`src/rtl/branch_sequencer.sv`:
```
// branch_sequencer: multi-cycle PC sequencer with imem fetch handshake, branch resolve and fetch timeout
module branch_sequencer #(
  parameter int              PC_W     = 16,
  parameter logic [PC_W-1:0] RESET_PC = '0,
  parameter int              MAX_WAIT = 8
) (
  input  logic            clk,
  input  logic            rst_n,
  input  logic            run,
  output logic            imem_req,
  output logic [PC_W-1:0] imem_addr,
  input  logic            imem_ack,
  input  logic [PC_W-1:0] imem_rdata,
  output logic [PC_W-1:0] ir,
  output logic            ir_valid,
  input  logic            halt_in,
  input  logic            is_jmp,
  input  logic            is_cond,
  input  logic            exec_done,
  input  logic            jump,
  input  logic [PC_W-1:0] target,
  output logic            cmp_en,
  output logic [PC_W-1:0] pc,
  output logic [15:0]     instr_count,
  output logic            timeout_err,
  output logic [2:0]      state
);
  typedef enum logic [2:0] {
    S_IDLE    = 3'd0,
    S_FETCH   = 3'd1,
    S_DECODE  = 3'd2,
    S_EXEC    = 3'd3,
    S_RESOLVE = 3'd4,
    S_HALTED  = 3'd5
  } state_t;
  localparam int WW = $clog2(MAX_WAIT + 1);
  state_t          r_state, w_state_nx;
  logic [PC_W-1:0] r_pc, w_pc_nx, r_ir, w_ir_nx;
  logic [15:0]     r_cnt, w_cnt_nx;
  logic [WW-1:0]   r_wait, w_wait_nx;
  logic            r_to, w_to_nx;
  logic [PC_W-1:0] w_pc_inc;
  state_t          w_after;
  assign w_pc_inc = r_pc + PC_W'(1);
  assign w_after  = run ? S_FETCH : S_IDLE;
  // next-state and datapath updates; retirement bumps the counter and re-samples run
  always_comb begin
    w_state_nx = r_state;
    w_pc_nx    = r_pc;
    w_ir_nx    = r_ir;
    w_cnt_nx   = r_cnt;
    w_wait_nx  = r_wait;
    w_to_nx    = r_to;
    case (r_state)
      S_IDLE: w_state_nx = run ? S_FETCH : S_IDLE;
      S_FETCH: begin
        if (imem_ack) begin
          w_ir_nx    = imem_rdata;
          w_wait_nx  = '0;
          w_state_nx = S_DECODE;
        end else if (r_wait == WW'(MAX_WAIT - 1)) begin
          w_to_nx    = 1'b1;
          w_wait_nx  = '0;
          w_state_nx = S_HALTED;
        end else begin
          w_wait_nx  = r_wait + WW'(1);
        end
      end
      S_DECODE: w_state_nx = halt_in ? S_HALTED : S_EXEC;
      S_EXEC: begin
        if (exec_done) begin
          if (!is_jmp && is_cond) begin
            w_state_nx = S_RESOLVE;
          end else begin
            w_pc_nx    = is_jmp ? target : w_pc_inc;
            w_cnt_nx   = r_cnt + 16'd1;
            w_state_nx = w_after;
          end
        end
      end
      S_RESOLVE: begin
        w_pc_nx    = jump ? target : w_pc_inc;
        w_cnt_nx   = r_cnt + 16'd1;
        w_state_nx = w_after;
      end
      default: w_state_nx = r_state;
    endcase
  end
  // state and datapath registers, cleared asynchronously
  always_ff @(posedge clk or negedge rst_n) begin
    if (!rst_n) begin
      r_state <= S_IDLE;
      r_pc    <= RESET_PC;
      r_ir    <= '0;
      r_cnt   <= '0;
      r_wait  <= '0;
      r_to    <= 1'b0;
    end else begin
      r_state <= w_state_nx;
      r_pc    <= w_pc_nx;
      r_ir    <= w_ir_nx;
      r_cnt   <= w_cnt_nx;
      r_wait  <= w_wait_nx;
      r_to    <= w_to_nx;
    end
  end
  assign imem_req    = r_state == S_FETCH;
  assign imem_addr   = r_pc;
  assign ir          = r_ir;
  assign ir_valid    = r_state == S_DECODE;
  assign cmp_en      = r_state == S_RESOLVE;
  assign pc          = r_pc;
  assign instr_count = r_cnt;
  assign timeout_err = r_to;
  assign state       = r_state;
endmodule

```
`config.mk`:
```
export PLATFORM = asap7
export DESIGN_NAME = branch_sequencer
export DESIGN_NICKNAME = d
export VERILOG_FILES = /design/src/rtl/branch_sequencer.sv
export SDC_FILE = /design/constraint.sdc
export NUM_CORES = 1
export LEC_CHECK = 0
export CORE_MARGIN = 1
export CORE_UTILIZATION = 30
export CORNER = BC
export DETAILED_ROUTE_END_ITERATION = 16
export DONT_BUFFER_PORTS = 1
export PLACE_DENSITY = 0.58
export RECOVER_POWER = 50
export SLEW_MARGIN = 20
export SYNTH_ARGS = -nofsm -noshare
export SYNTH_HDL_FRONTEND = slang
export SYNTH_SLANG_ARGS = --single-unit
```
`constraint.sdc`:
```
# times in ps, capacitances in fF
create_clock -name clk -period 188 [get_ports clk]
set_input_delay 0 -clock clk [delete_from_list [all_inputs] [get_ports clk]]
set_output_delay 0 -clock clk [all_outputs]
set_load 5 [all_outputs]
```
# Yosys cells after proc, flatten, opt, wreduce, memory -nomap -nowiden
# Cells that the tools add are included.
totals:
  latchBits: 0
  reg_bits: 56
  output_inout_bits: 71
  rom_bits: 0
  memories: 0
  elab_cells: 45
  ramBits: 0
op_classes:
  mux: 17
  shift: 0
  n_reduce_logical: 10
  div: 0
  addsub: 3
  bitwise_logic: 1
  eq_ne: 8
  mul: 0
  n_lt_le_gt_ge: 0
op_table:
  columns: ["cell", "count"]
  rows:
  - ["2-to-1 mux 16 bit", 6]
  - ["one-hot mux 16 bit (2 select lines)", 2]
  - ["adder 16 x 1 -> 16 bit (second input constant)", 2]
  - ["2-to-1 mux 3 bit", 5]
  - ["one-hot mux 3 bit (4 select lines)", 1]
  - ["AND reduction 3 bit", 3]
  - ["2-to-1 mux 4 bit", 2]
  - ["equality test 3 x 2 -> 1 bit (second input constant)", 2]
  - ["adder 4 x 1 -> 4 bit (second input constant)", 1]
  - ["equality test 4 x 3 -> 1 bit (second input constant)", 1]
  - ["inequality test 2 bit (second input constant)", 2]
  - ["nonzero test 4 bit", 1]
  - ["equality test 3 x 1 -> 1 bit (second input constant)", 1]
  - ["equality test 3 bit (second input constant)", 1]
  - ["zero test 3 bit", 1]
  - ["inequality test 3 x 1 -> 1 bit (second input constant)", 1]
  - ["AND reduction 2 bit", 1]
  - ["nonzero test 2 bit", 1]
  - ["OR reduction 2 bit", 1]
  - ["logical AND 1 bit", 1]
  - ["zero test 1 bit", 1]
  - ["2-to-1 mux 1 bit", 1]
  - ["NOT 1 bit", 1]

# Longest topological paths before layout
# Gate-level depths: netlist of run 1.
depth:
  ltp_word: 5
  ltp_mapped: 8
  ltp_nobuf: 6

# Worst setup path after synthesis of run 1
# No wires, ideal clock.
synth_timing:
  path_type: "register -> register"
  start: "register r_cnt[3], in the netlist instr_count[3]"
  end: "register r_cnt[15], in the netlist instr_count[15]"
  setup_ps: 15.6
  synth_period_minus_slack_ps: 209.2
  slack_ps: -21.2
  arrival_ps: 193.6
  path_stages_with_launch: 6
  cell_sequence: "DFFASRHQNx1 -> OR3x1 -> OR3x1 -> OR5x1 -> OR5x1 -> XNOR2x1"
synth_between:
  elab_chain_len: 4
synth_rtl:
  columns: ["item", "line", "text"]
  rows:
  - ["from (decl)", "39", "logic [15:0] r_cnt, w_cnt_nx;"]
  - ["from (signal assigned)", "102", "r_cnt <= w_cnt_nx;"]
  - ["adder 16 x 1 -> 16 bit *", "76, 83", null]
  - ["2-to-1 mux 16 bit", "72", "if (!is_jmp && is_cond) begin"]
  - ["2-to-1 mux 16 bit", "71", "if (exec_done) begin"]
  - ["one-hot mux 16 bit (2 select lines) *", "54", "case (r_state)"]
# Mark *: on every way between the ends. The rest lies on a longest branch, timed or not. The select of a mux whose other input is x is not followed.
# A chain may end at the register's enable or synchronous reset.

# Final worst setup path of run 1
layout_timing:
  start: "register r_state[1], in the netlist state[1]"
  end: "register r_pc[12], in the netlist imem_addr[12]"
layout_between:
  elab_chain_len: 3
layout_rtl:
  columns: ["item", "line", "text"]
  rows:
  - ["from (decl)", "37", "state_t r_state, w_state_nx;"]
  - ["from (signal assigned)", "99", "r_state <= w_state_nx;"]
  - ["equality test 3 x 2 -> 1 bit or equality test 3 bit (tied branches)", "54", null]
  - ["inequality test 2 bit (no source line) or nonzero test 2 bit (tied branches)", null, null]
  - ["AND reduction 3 bit (no source line)", null, null]
  - ["to (signal assigned)", "100", "r_pc <= w_pc_nx;"]
  - ["to (decl)", "38", "logic [PC_W-1:0] r_pc, w_pc_nx, r_ir, w_ir_nx;"]
# Several ways; a longest one is shown, not always the timed one.

==> results.txt, run 1 <==
----------------------------------------------------
[Status]
  Outcome ... complete, but fails checks
  Violations in the final reports ... hold timing, setup timing

[Yosys]
  Top area cells in the synthesized netlist ... DFFASRHQNx1_ASAP7_75t_R, AO21x1_ASAP7_75t_R, INVx1_ASAP7_75t_R
  Synthesized flop and latch total ... 56
  Cell taking the most area after synthesis ... DFFASRHQNx1_ASAP7_75t_R
  Most instantiated flip-flop cell in the synthesis netlist ... DFFASRHQNx1_ASAP7_75t_R
  Synthesized area divided by synthesized cell count ... 0.136 um2
  Sequential share of the synthesized area ... a little under half
  Post-synthesis instance total ... between 300 and 400
  Area fraction of the dominant cell type after synthesis ... approximately 45%
  Distinct cell type count of the synthesized netlist ... 36
  Most instantiated library cell after synthesis ... INVx1_ASAP7_75t_R
  Share of flip-flops with an asynchronous set or reset after synthesis ... 100%
  Most instantiated cells after synthesis ... INVx1_ASAP7_75t_R, DFFASRHQNx1_ASAP7_75t_R, AO21x1_ASAP7_75t_R, BUFx2_ASAP7_75t_R
  Total of warnings raised by yosys ... 1
  Post-synthesis cell area ... roughly 47 um2

[Worst hold path]
  Hold Path Class ... in -> async

[Worst setup path]
  Start of the worst register-to-register path ... state[1]
  Critical Path Sink Type ... flop
  Cell-by-cell listing of the critical path ... BUFx6f, INVx6, AND4x2, BUFx3, AOI21x1, BUFx6f, OR3x1, AO32x1
  Setup crit start ... state[1]
  CP endpoint ... imem_addr[12]
  Maximum net fanout on the critical path ... 5
  Critical path class ... reg -> reg
  Data required time at the worst endpoint ... 231 ps
  Largest stage delay on the critical path ... 45 ps
  Data arrival, critical path ... between 200 and 250 ps
  Critical path startpoint category ... flop
  Number of cell instances on the worst register-to-register path ... 8
  Internal reg-to-reg setup slack ... -7 ps
  Cell occurring most often along the worst timing path ... BUFx6f_ASAP7_75t_R
  Critical Path Slowest Stage Cell ... DFFASRHQNx1_ASAP7_75t_R
  Worst reg2reg path endpoint ... imem_addr[12]

[Timing]
  Final setup violation count ... 27
  Relative slew slack ... between 30 and 40%
  Clock period minus worst slack ... 195 ps
  Worst hold slack after final layout ... -2.66 ps
  Period utilisation layout ... 104%
  Clock skew after layout ... about 3.9 ps
  Aggregate negative setup slack ... -59.1 ps
  Setup repair after global routing missed its margin ... yes
  Max Fclk ... 5120 MHz
  Fin worst setup slack ... -7.13 ps
  Final count of pins violating max slew ... 0
  Hold Fails Final Rpt ... 6
  Worst Max-Slew Pin Slew ... 204 ps

[Routing]
  Wire length per cell after detailed routing ... 1.86 um
  Routed WL ... about 1300 um
  DR vias/cell ... 6.21
  Count of unresolved DRC violations after routing ... 0
  Detailed router's first-iteration violation count ... ~110
  TritonRoute pass-1 iters ... 4
  Total number of vias ... 4,319
  Antenna violation net count after detailed routing ... 0

[Placement]
  HPWL after detailed placement ... roughly 800 um
  Setup WS pre-CTS ... -7.46 ps
  Final estimated routing congestion in global placement ... around 0.57
  Number of port buffers ... 0

[GRT]
  Maximum number of pins on one net before global-route repair ... 57
  Total global routing overflow ... 0
  Via count of the first global-routing pass ... slightly below 4,000
  GRT Util Overall ... ~7.3%
  Global-route wire length before repair ... between 1500 and 2000 um

[Die]
  Core footprint ... around 150 um2
  Top Ports ... between 100 and 150
  Standard-cell rows ... 45
  Die height ... around 14 um
  Initial cell density of the core ... between 30% and 40%
  Horiz. Die Dim ... approximately 14 um
  Overall die area ... around 210 um2

[Clock network]
  Clock Sinks ... 56
  TritonCTS clock tree ... built
  Clock transition time at the flip-flop clock pins of the worst setup and hold paths ... between 20 and 25 ps
  Clk Latency, worst-skew pair ... 47 ps
  Clk root buf ... BUFx4_ASAP7_75t_R
  CTS Buf Count ... 5
  Deepest clock path buffer count ... 2
  H-tree Lvls ... 2

[Finish]
  Diode count ... 0
  Number of nets in the layout ... approximately 650
  Relative area change from synthesis to final layout ... 50.0%
  Fraction of layout cells with a size suffix above 1 ... between 40% and 50%

[Run]
  Number of maximum-capacitance violations ... 0

[Power]
  Power density over cell area ... 8760 nW/um2
  Tot Pwr ... 0.614 mW
  LEAKAGE ... 45.2 nW
  Peak supply drop ... between 0.003 and 0.004 V

----------------------------------------------------
[power by group]
| group | leakage [nW] | switching, mW | internal [mW] |
|---|---|---|---|
| logic | 38.7 | 0.0529 | 0.0610 |
| clock network | 0.527 | 0.157 | 0.0736 |
| registers | 5.93 | 0 | 0.269 |
[worst min path at each step]
stage | to | slack, ps
CTS | imem_addr[6] | -23
floorplan | imem_addr[0] | -17
finish | instr_count[12] | -3
global route | instr_count[15] | -2
detailed placement | instr_count[15] | -14
global placement | instr_count[13] | -14
[layer usage]
| metal | track usage [%] | vias to the layer above | wire length [um] |
|---|---|---|---|
| M7 | 0 | - | 0 |
| M6 | 0 | 0 | 0 |
| M5 | 2.75 | 0 | 52 |
| M4 | 3.11 | 61 | 153 |
| M3 | 14.4 | 329 | 620 |
| M2 | 15.6 | 2337 | 471 |
| M1 | - | 1592 | - |
[registers in the layout (all words and copies together), names as in the netlist]
| name | flops |
|---|---|
| instr_count | 16 |
| timeout_err | 1 |
| r_wait | 4 |
| ir | 16 |
| imem_addr | 16 |
| state | 3 |
[timing repair]
item                       4_1_cts  5_1_grt
hold buffers                   110       38
setup endpoints to repair       22       49
hold endpoints to repair        97       24
pin swaps                       20       15
gates resized for setup         22       18
setup buffers                   13        4
cloned                           5        2
[final cells by class]
| class | instances | area (um2) |
|---|---|---|
| fill | 707 | 80.8 |
| sequential | 56 | 21.2 |
| multi-input combinational | 192 | 20.7 |
| timing repair buffer | 232 | 19.5 |
| inverter | 62 | 2.86 |
| tap | 90 | 2.62 |
| tie | 56 | 2.45 |
| clock buffer | 5 | 0.510 |
| clock inverter | 3 | 0.219 |
[worst max-delay path: cells and delay by family (launching register included)]
kind | cells | cell delay (ps)
DFF | 1 | 45
buffers and inverters | 4 | 58
and+or+nand+nor | 2 | 51
AOI/OAI and AO/OA | 2 | 36
[logic make-up (layout without fill, tap and decap cells)]
logic type,Yosys count,after routing,synth area share [%]
other cells,1,56,0.0937
flops,56,56,45.5
buf+inv,94,302,11.4
simple gates,98,98,19.3
xor+xnor,15,15,5.31
compound gates,79,79,18.4
[per-stage QoR]
stage / utilization, % / cell area (um2) / instances
after global placement: 36.6 / 55.2 / 517
after detailed placement: 36.6 / 55.2 / 517
after floorplan: - / 49.5 / 398
after CTS: 43.9 / 66.2 / 653
after global routing: 46.4 / 70.1 / 696
final: 46.4 / 70.1 / 696
[placed cells by master, fill, tap and decap left out, types with 4 or more instances in the layout]
cell                       n
TIEHIx1_ASAP7_75t_R       56
BUFx4_ASAP7_75t_R          5
OR2x2_ASAP7_75t_R          6
OR4x1_ASAP7_75t_R          9
BUFx2_ASAP7_75t_R        143
DFFASRHQNx1_ASAP7_75t_R   56
INVx1_ASAP7_75t_R         58
AO22x1_ASAP7_75t_R         4
AND2x2_ASAP7_75t_R         6
NOR2x1_ASAP7_75t_R         6
XNOR2x2_ASAP7_75t_R        9
AO221x1_ASAP7_75t_R        4
BUFx3_ASAP7_75t_R         66
OR3x1_ASAP7_75t_R         24
OA21x2_ASAP7_75t_R         7
NAND2x1_ASAP7_75t_R        5
OAI21x1_ASAP7_75t_R        9
AND2x4_ASAP7_75t_R         4
AND3x1_ASAP7_75t_R        25
XNOR2x1_ASAP7_75t_R        5
BUFx6f_ASAP7_75t_R        22
AO21x1_ASAP7_75t_R        32
AOI22x1_ASAP7_75t_R        6
OA211x2_ASAP7_75t_R        5
AOI21x1_ASAP7_75t_R        5
Note: power is estimated with default switching activity, not from simulation.
==> inputs of run 2 (changes only) <==
--- a/config.mk
+++ b/config.mk
@@ -5,12 +5,12 @@
 export SDC_FILE = /design/constraint.sdc
 export NUM_CORES = 1
 export LEC_CHECK = 0
+export BUFFER_PORTS_ARGS = -buffer_cell BUFx4_ASAP7_75t_R
 export CORE_MARGIN = 1
 export CORE_UTILIZATION = 30
 export CORNER = BC
 export DETAILED_ROUTE_END_ITERATION = 16
-export DONT_BUFFER_PORTS = 1
-export PLACE_DENSITY = 0.58
+export PLACE_DENSITY = 0.64
 export RECOVER_POWER = 50
 export SLEW_MARGIN = 20
 export SYNTH_ARGS = -nofsm -noshare
==> constraint.sdc (replaced) <==
# times in ps, capacitances in fF
create_clock -name clk -period 160 [get_ports clk]
set_input_delay 0 -clock clk [delete_from_list [all_inputs] [get_ports clk]]
set_output_delay 0 -clock clk [all_outputs]
set_load 5 [all_outputs]
==> run 2 against run 1 <==
Net effect: the run ends with setup timing unresolved; count of clock-buffer cells in the layout grew 1; highest routed layer unchanged; global-route usage is 0.17 points lower; largest cell class is now buffers; die area unchanged; sequential cell count unchanged; sequential power increased by 18%.
==> results.txt, run 2 (synthesized netlist as in run 1, its figures left out) <==
----------------------------------------------------
[Status]
  Outcome ... complete, but fails checks (unchanged)
  Violations in the final reports ... setup timing (was hold timing, setup timing)

[Clock network]
  Clk Latency, worst-skew pair ... 46 ps (was 47 ps)
  Clock transition time at the flip-flop clock pins of the worst setup and hold paths ... 25 ps (about the same)
  CTS Buf Count ... 5 (unchanged)
  TritonCTS clock tree ... built (unchanged)
  H-tree Lvls ... 2 (unchanged)
  Clk root buf ... BUFx4_ASAP7_75t_R (unchanged)
  Deepest clock path buffer count ... 2 (unchanged)
  Clock Sinks ... 56 (unchanged)

[Timing]
  Final count of pins violating max slew ... 0 (unchanged)
  Setup repair after global routing missed its margin ... yes (unchanged)
  Final setup violation count ... 59 (was 27)
  Clock skew after layout ... 3.51 ps (was 3.92 ps)
  Hold Fails Final Rpt ... 0 (was 6)
  Worst Max-Slew Pin Slew ... 200 ps (was 204 ps)
  Fin worst setup slack ... -39.9 ps (was -7.13 ps)
  Aggregate negative setup slack ... -1760 ps (was -59.1 ps)
  Relative slew slack ... 37.6% (was 36.3%)
  Period utilisation layout ... 125% (was 104%)
  Max Fclk ... 5000 MHz (was 5120 MHz)
  Clock period minus worst slack ... 200 ps (was 195 ps)

[GRT]
  Total global routing overflow ... 0 (unchanged)
  Global-route wire length before repair ... 1970 um (was 1940 um)
  GRT Util Overall ... 7.14% (was 7.31%)
  Via count of the first global-routing pass ... 4,135 (was 3,884)
  Maximum number of pins on one net before global-route repair ... 57 (unchanged)

[Die]
  Initial cell density of the core ... 30.9% (unchanged)
  Die height ... 14.5 um (unchanged)
  Top Ports ... 112 (unchanged)
  Core footprint ... 151 um2 (unchanged)
  Horiz. Die Dim ... 14.5 um (unchanged)
  Standard-cell rows ... 45 (unchanged)
  Overall die area ... 210 um2 (unchanged)

[Worst setup path]
  Data required time at the worst endpoint ... 193 ps (was 231 ps)
  Maximum net fanout on the critical path ... 5 (unchanged)
  Worst reg2reg path endpoint ... instr_count[15] (was imem_addr[12])
  Number of cell instances on the worst register-to-register path ... 5 (was 8)
  Start of the worst register-to-register path ... instr_count[5] (was state[1])
  Data arrival, critical path ... 232 ps (was 238 ps)
  Critical path startpoint category ... flop (unchanged)
  Critical Path Sink Type ... flop (unchanged)
  Internal reg-to-reg setup slack ... -40 ps (was -7 ps)
  Setup crit start ... instr_count[5] (was state[1])
  Critical path class ... reg -> reg (unchanged)

[Routing]
  Total number of vias ... 4,256 (was 4,319)
  Count of unresolved DRC violations after routing ... 0 (unchanged)
  Detailed router's first-iteration violation count ... 69 (was 109)
  Wire length per cell after detailed routing ... 1.62 um (was 1.86 um)
  DR vias/cell ... 5.84 (was 6.21)
  Routed WL ... 1180 um (was 1300 um)
  TritonRoute pass-1 iters ... 3 (was 4)
  Antenna violation net count after detailed routing ... 0 (unchanged)

[Placement]
  HPWL after detailed placement ... 852 um (was 804 um)
  Final estimated routing congestion in global placement ... 0.556 (was 0.567)
  Number of port buffers ... 111 (was 0)

[Finish]
  Filler instances ... 736 (was 707)
  Top library cells by usage in the layout, fill and taps aside ... BUFx4_ASAP7_75t_R, BUFx2_ASAP7_75t_R, INVx1_ASAP7_75t_R (was BUFx2_ASAP7_75t_R, BUFx3_ASAP7_75t_R, INVx1_ASAP7_75t_R)
  Relative area change from synthesis to final layout ... 62.8% (was 50.0%)
  Final cell utilization of the core ... 50.4% (was 46.4%)
  Fraction of layout cells with a size suffix above 1 ... 51.3% (was 47.9%)
  Diode count ... 0 (unchanged)
  Area of the multi-input gates ... 20.6 um2 (was 20.7 um2)
  Commonest non-fill, non-tap cell in the layout ... BUFx4_ASAP7_75t_R (was BUFx2_ASAP7_75t_R)
  Number of nets in the layout ... 679 (was 646)
  Seq. cell area ... 21.2 um2 (unchanged)

[Run]
  Number of maximum-capacitance violations ... 0 (unchanged)

[Worst hold path]
  Endpoint of the worst hold-timing path ... ir[13]
  Hold Path Class ... in -> reg (was in -> async)
  Cell depth of the worst hold path ... 4
  Start point of the worst min-delay path ... imem_ack

[Power]
  Net switching power of the design ... 0.244 mW (was 0.210 mW)
  Switching part of the total power ... 32.0% (was 34.2%)
  Register share of total power ... 41.5% (was 43.9%)
  Peak supply drop ... 0.00576 V (was 0.00366 V)
  Internal power consumption ... 0.519 mW (was 0.404 mW)
  Share of power burned in combinational logic ... 17.3% (was 18.6%)
  Power density over cell area ... 10,000 nW/um2 (was 8760 nW/um2)
  LEAKAGE ... 54.7 nW (was 45.2 nW)
  Proportion of power drawn by the clock network ... 41.2% (was 37.6%)

----------------------------------------------------
[run 2: worst max-delay path by stage]
stage | endpoint | slack, ps | depth (start not counted)
after floorplan | instr_count[15] | -40 | 5
after global placement | imem_addr[13] | -36 | 7
after detailed placement | imem_addr[13] | -38 | 7
after CTS | instr_count[15] | -39 | 5
after global routing | instr_count[4] | -44 | 8
final | instr_count[15] | -40 | 5
[run 2: area by class of cell]
type	count	area share, %
clock buffer	6	0.978
clock inverter	2	0.269
inverter	62	3.84
multi-input combinational	192	27.1
sequential	56	27.9
tap	90	3.45
tie	56	3.22
timing repair buffer	265	33.2
[run 2: critical path, stage by stage, from the launching register on]
cell,delay (ps)
DFFASRHQNx1_ASAP7_75t_R,46
OR3x1_ASAP7_75t_R,25
OR3x1_ASAP7_75t_R,24
OR5x1_ASAP7_75t_R,41
OR5x1_ASAP7_75t_R,39
XNOR2x1_ASAP7_75t_R,10
[run 2: what timing repair did]
action,CTS,global route
endpoints found under the hold margin,93,0
setup buffers,12,5
pin swaps,27,16
setup endpoints to repair,57,60
gates resized for setup,31,7
hold buffers,79,0
cloned,1,0
[run 2: power groups by stage]
stage               clock (mW)  combinational [mW]  sequential (mW)
finish                   0.314               0.132            0.317
global route             0.336               0.139            0.317
CTS                      0.321               0.131            0.317
detailed placement           0              0.0873            0.327
global placement             0              0.0873            0.327
floorplan                    0              0.0377            0.327
[run 2: through the flow]
stage	instance area, um2	total power, mW	hold slack (ps)	setup slack [ps]	cells
2_1_floorplan	50.2	0.365	-16.9	-40.0	398
3_3_place_gp	66.5	0.415	20.0	-36.0	625
3_5_place_dp	66.5	0.415	19.8	-38.0	625
4_1_cts	75.5	0.769	0.729	-38.8	725
5_1_grt	76.0	0.792	0.649	-43.9	729
6_report	76.0	0.763	1.80	-39.9	729
[run 2: metal layers]
metal  track usage, %  wire (um)  up-vias
M1                  -          -     1656
M2               16.0        444     2270
M3               13.9        558      284
M4               3.04        145       46
M5               2.12         35        0
M6                  0          0        0
M7                  0          0        -
==> inputs of run 3 (changes only) <==
--- a/config.mk
+++ b/config.mk
@@ -5,6 +5,7 @@
 export SDC_FILE = /design/constraint.sdc
 export NUM_CORES = 1
 export LEC_CHECK = 0
+export ABC_AREA = 0
 export BUFFER_PORTS_ARGS = -buffer_cell BUFx4_ASAP7_75t_R
 export CORE_MARGIN = 1
 export CORE_UTILIZATION = 30
==> constraint.sdc (replaced) <==
# times in ps, capacitances in fF
create_clock -name clk -period 160 [get_ports clk]
set_input_delay 8 -clock clk [delete_from_list [all_inputs] [get_ports clk]]
set_output_delay 8 -clock clk [all_outputs]
set_load 5 [all_outputs]
==> run 3 against run 2 <==
Net effect: the run still ends with setup timing unresolved; sequential share of layout area up 0.25 points; worst setup slack lost 2.5 ps; clock skew is 0.24 ps higher; hold slack improved by 0.65 ps; die area did not move; non-clock buffer count decreased by 14; largest power group unchanged.
==> results.txt, run 3 (synthesized netlist as in run 1, its figures left out) <==
----------------------------------------------------
[Clock network]
  Clock transition time at the flip-flop clock pins of the worst setup and hold paths ... 23 ps (was 25 ps)
  Clk root buf ... BUFx4_ASAP7_75t_R (unchanged)
  CTS Buf Count ... 5 (unchanged)
  H-tree Lvls ... 2 (unchanged)
  Clock Sinks ... 56 (unchanged)
  TritonCTS clock tree ... built (unchanged)
  Clk Latency, worst-skew pair ... 46 ps (about the same)
  Deepest clock path buffer count ... 2 (unchanged)

[GRT]
  Total global routing overflow ... 0 (unchanged)
  Global-route wire length before repair ... 1960 um (was 1970 um)
  Maximum number of pins on one net before global-route repair ... 57 (unchanged)
  GRT Util Overall ... 7.17% (was 7.14%)
  Via count of the first global-routing pass ... 4,050 (was 4,135)

[Die]
  Overall die area ... 210 um2 (unchanged)
  Core footprint ... 151 um2 (unchanged)
  Top Ports ... 112 (unchanged)
  Initial cell density of the core ... 30.9% (unchanged)
  Horiz. Die Dim ... 14.5 um (unchanged)
  Die height ... 14.5 um (unchanged)
  Standard-cell rows ... 45 (unchanged)

[Placement]
  Number of cells after detailed placement ... 625 (unchanged)
  Final estimated routing congestion in global placement ... 0.556 (about the same)
  HPWL after detailed placement ... 877 um (was 852 um)
  Number of port buffers ... 111 (unchanged)

[Status]
  Violations in the final reports ... setup timing (unchanged)
  Outcome ... complete, but fails checks (unchanged)

[Finish]
  Number of nets in the layout ... 667 (was 679)
  Top library cells by usage in the layout, fill and taps aside ... BUFx4_ASAP7_75t_R, BUFx2_ASAP7_75t_R, DFFASRHQNx1_ASAP7_75t_R, TIEHIx1_ASAP7_75t_R (was BUFx4_ASAP7_75t_R, BUFx2_ASAP7_75t_R, INVx1_ASAP7_75t_R)
  Fraction of layout cells with a size suffix above 1 ... 51.1% (was 51.3%)
  Final standard cell count with taps included and fillers excluded ... 716 (was 729)
  Relative area change from synthesis to final layout ... 61.3% (was 62.8%)
  Final cell utilization of the core ... 49.9% (was 50.4%)
  Diode count ... 0 (unchanged)
  Commonest non-fill, non-tap cell in the layout ... BUFx4_ASAP7_75t_R (unchanged)

[Timing]
  Period utilisation layout ... 126% (was 125%)
  Hold Fails Final Rpt ... 0 (unchanged)
  Clock skew after layout ... 3.75 ps (was 3.51 ps)
  Final setup violation count ... 59 (unchanged)
  Setup repair after global routing missed its margin ... yes (unchanged)
  Fin worst setup slack ... -42.4 ps (was -39.9 ps)
  Max Fclk ... 4940 MHz (was 5000 MHz)
  Worst Max-Slew Pin Slew ... 191 ps (was 200 ps)
  Relative slew slack ... 40.3% (was 37.6%)
  Clock period minus worst slack ... 202 ps (was 200 ps)
  Aggregate negative setup slack ... -1961 ps (was -1760 ps)
  Final count of pins violating max slew ... 0 (unchanged)

[Routing]
  Antenna violation net count after detailed routing ... 0 (unchanged)
  Wire length per cell after detailed routing ... 1.72 um (was 1.62 um)
  Detailed-routing wirelength on M2 ... 464 um (was 444 um)
  Routed M3 length ... 588 um (was 558 um)
  Detailed router's first-iteration violation count ... 74 (was 69)
  Count of unresolved DRC violations after routing ... 0 (unchanged)
  M4 layer wire length in the routed design ... 146 um (was 145 um)
  Total number of vias ... 4,199 (was 4,256)
  TritonRoute pass-1 iters ... 4 (was 3)
  Routed WL ... 1230 um (was 1180 um)
  DR vias/cell ... 5.86 (was 5.84)

[Worst setup path]
  Worst reg2reg path endpoint ... instr_count[15] (unchanged)
  Data arrival, critical path ... 234 ps (was 232 ps)
  CP endpoint ... instr_count[15] (unchanged)
  Number of cell instances on the worst register-to-register path ... 5 (unchanged)
  Internal reg-to-reg setup slack ... -42 ps (was -40 ps)
  Setup crit start ... instr_count[5] (unchanged)
  Maximum net fanout on the critical path ... 5 (unchanged)
  Critical Path Sink Type ... flop (unchanged)
  Data required time at the worst endpoint ... 192 ps (was 193 ps)
  Critical path class ... reg -> reg (unchanged)
  Start of the worst register-to-register path ... instr_count[5] (unchanged)
  Critical path startpoint category ... flop (unchanged)

[Power]
  Tot Pwr ... 0.698 mW (was 0.763 mW)
  LEAKAGE ... 55.1 nW (was 54.7 nW)
  Peak supply drop ... 0.00419 V (was 0.00576 V)
  Power density over cell area ... 9260 nW/um2 (was 10,000 nW/um2)

[Run]
  Number of maximum-capacitance violations ... 0 (unchanged)

[Worst hold path]
  Hold Path Class ... in -> reg (unchanged)

----------------------------------------------------
run 3: cell types whose count changed in the layout (fill, tap and decap cells not counted), sizes merged:
cell | before | now
AND2 | 10 | 11
BUF | 271 | 256
NAND2 | 8 | 9
run 3: cell type report:
class                      instances  area [um2]
fill                             758        75.6
timing repair buffer             251        24.4
sequential                        56        21.2
multi-input combinational        194        21.0
inverter                          62        2.97
tap                               90        2.62
tie                               56        2.45
clock buffer                       5       0.510
clock inverter                     2       0.146
run 3: critical path: stages (launching register included):
cell,delay (ps)
DFFASRHQNx1_ASAP7_75t_R,47
OR3x1_ASAP7_75t_R,27
OR3x1_ASAP7_75t_R,25
OR5x1_ASAP7_75t_R,41
OR5x1_ASAP7_75t_R,38
XNOR2x1_ASAP7_75t_R,10
run 3: worst min-delay path by stage:
stage | from | end | slack (ps) | cells past startpoint
global route | exec_done | state[1] | 0.0005 | 4
global placement | target[11] | imem_addr[11] | 28 | 3
detailed placement | target[11] | imem_addr[11] | 28 | 3
finish | exec_done | state[1] | 2 | 4
floorplan | rst_n | imem_addr[0] | -9 | 0
CTS | target[2] | imem_addr[2] | 0.2 | 4
run 3: through the flow:
| step | setup slack, ps | hold slack [ps] | area (um2) |
|---|---|---|---|
| 2_1_floorplan | -40.0 | -8.90 | 50.2 |
| 3_3_place_gp | -36.0 | 28.0 | 66.5 |
| 6_report | -42.4 | 2.45 | 75.3 |
| 4_1_cts | -40.6 | 0.190 | 73.5 |
| 3_5_place_dp | -38.5 | 28.0 | 66.5 |
| 5_1_grt | -46.1 | 0.000486 | 75.3 |
run 3: report_power, final:
group,internal [mW],switching (mW)
registers,0.317,0
logic,0.0689,0.0579
clock network,0.0830,0.171
run 3: repair_timing:
item / 4_1_cts / 5_1_grt
setup endpoints to repair: 60 / 68
gates resized for setup: 31 / 23
setup buffers: 8 / 10
endpoints found under the hold margin: 93 / 1
cloned: 4 / 1
pin swaps: 31 / 19
hold buffers: 60 / 1
run 3: per-layer routing:
metal  vias up  GRT usage, %
M5           2          1.53
M7           -             0
M4          40          3.38
M2        2263          15.9
M3         261          14.2
M1        1633             -
M6           0             0
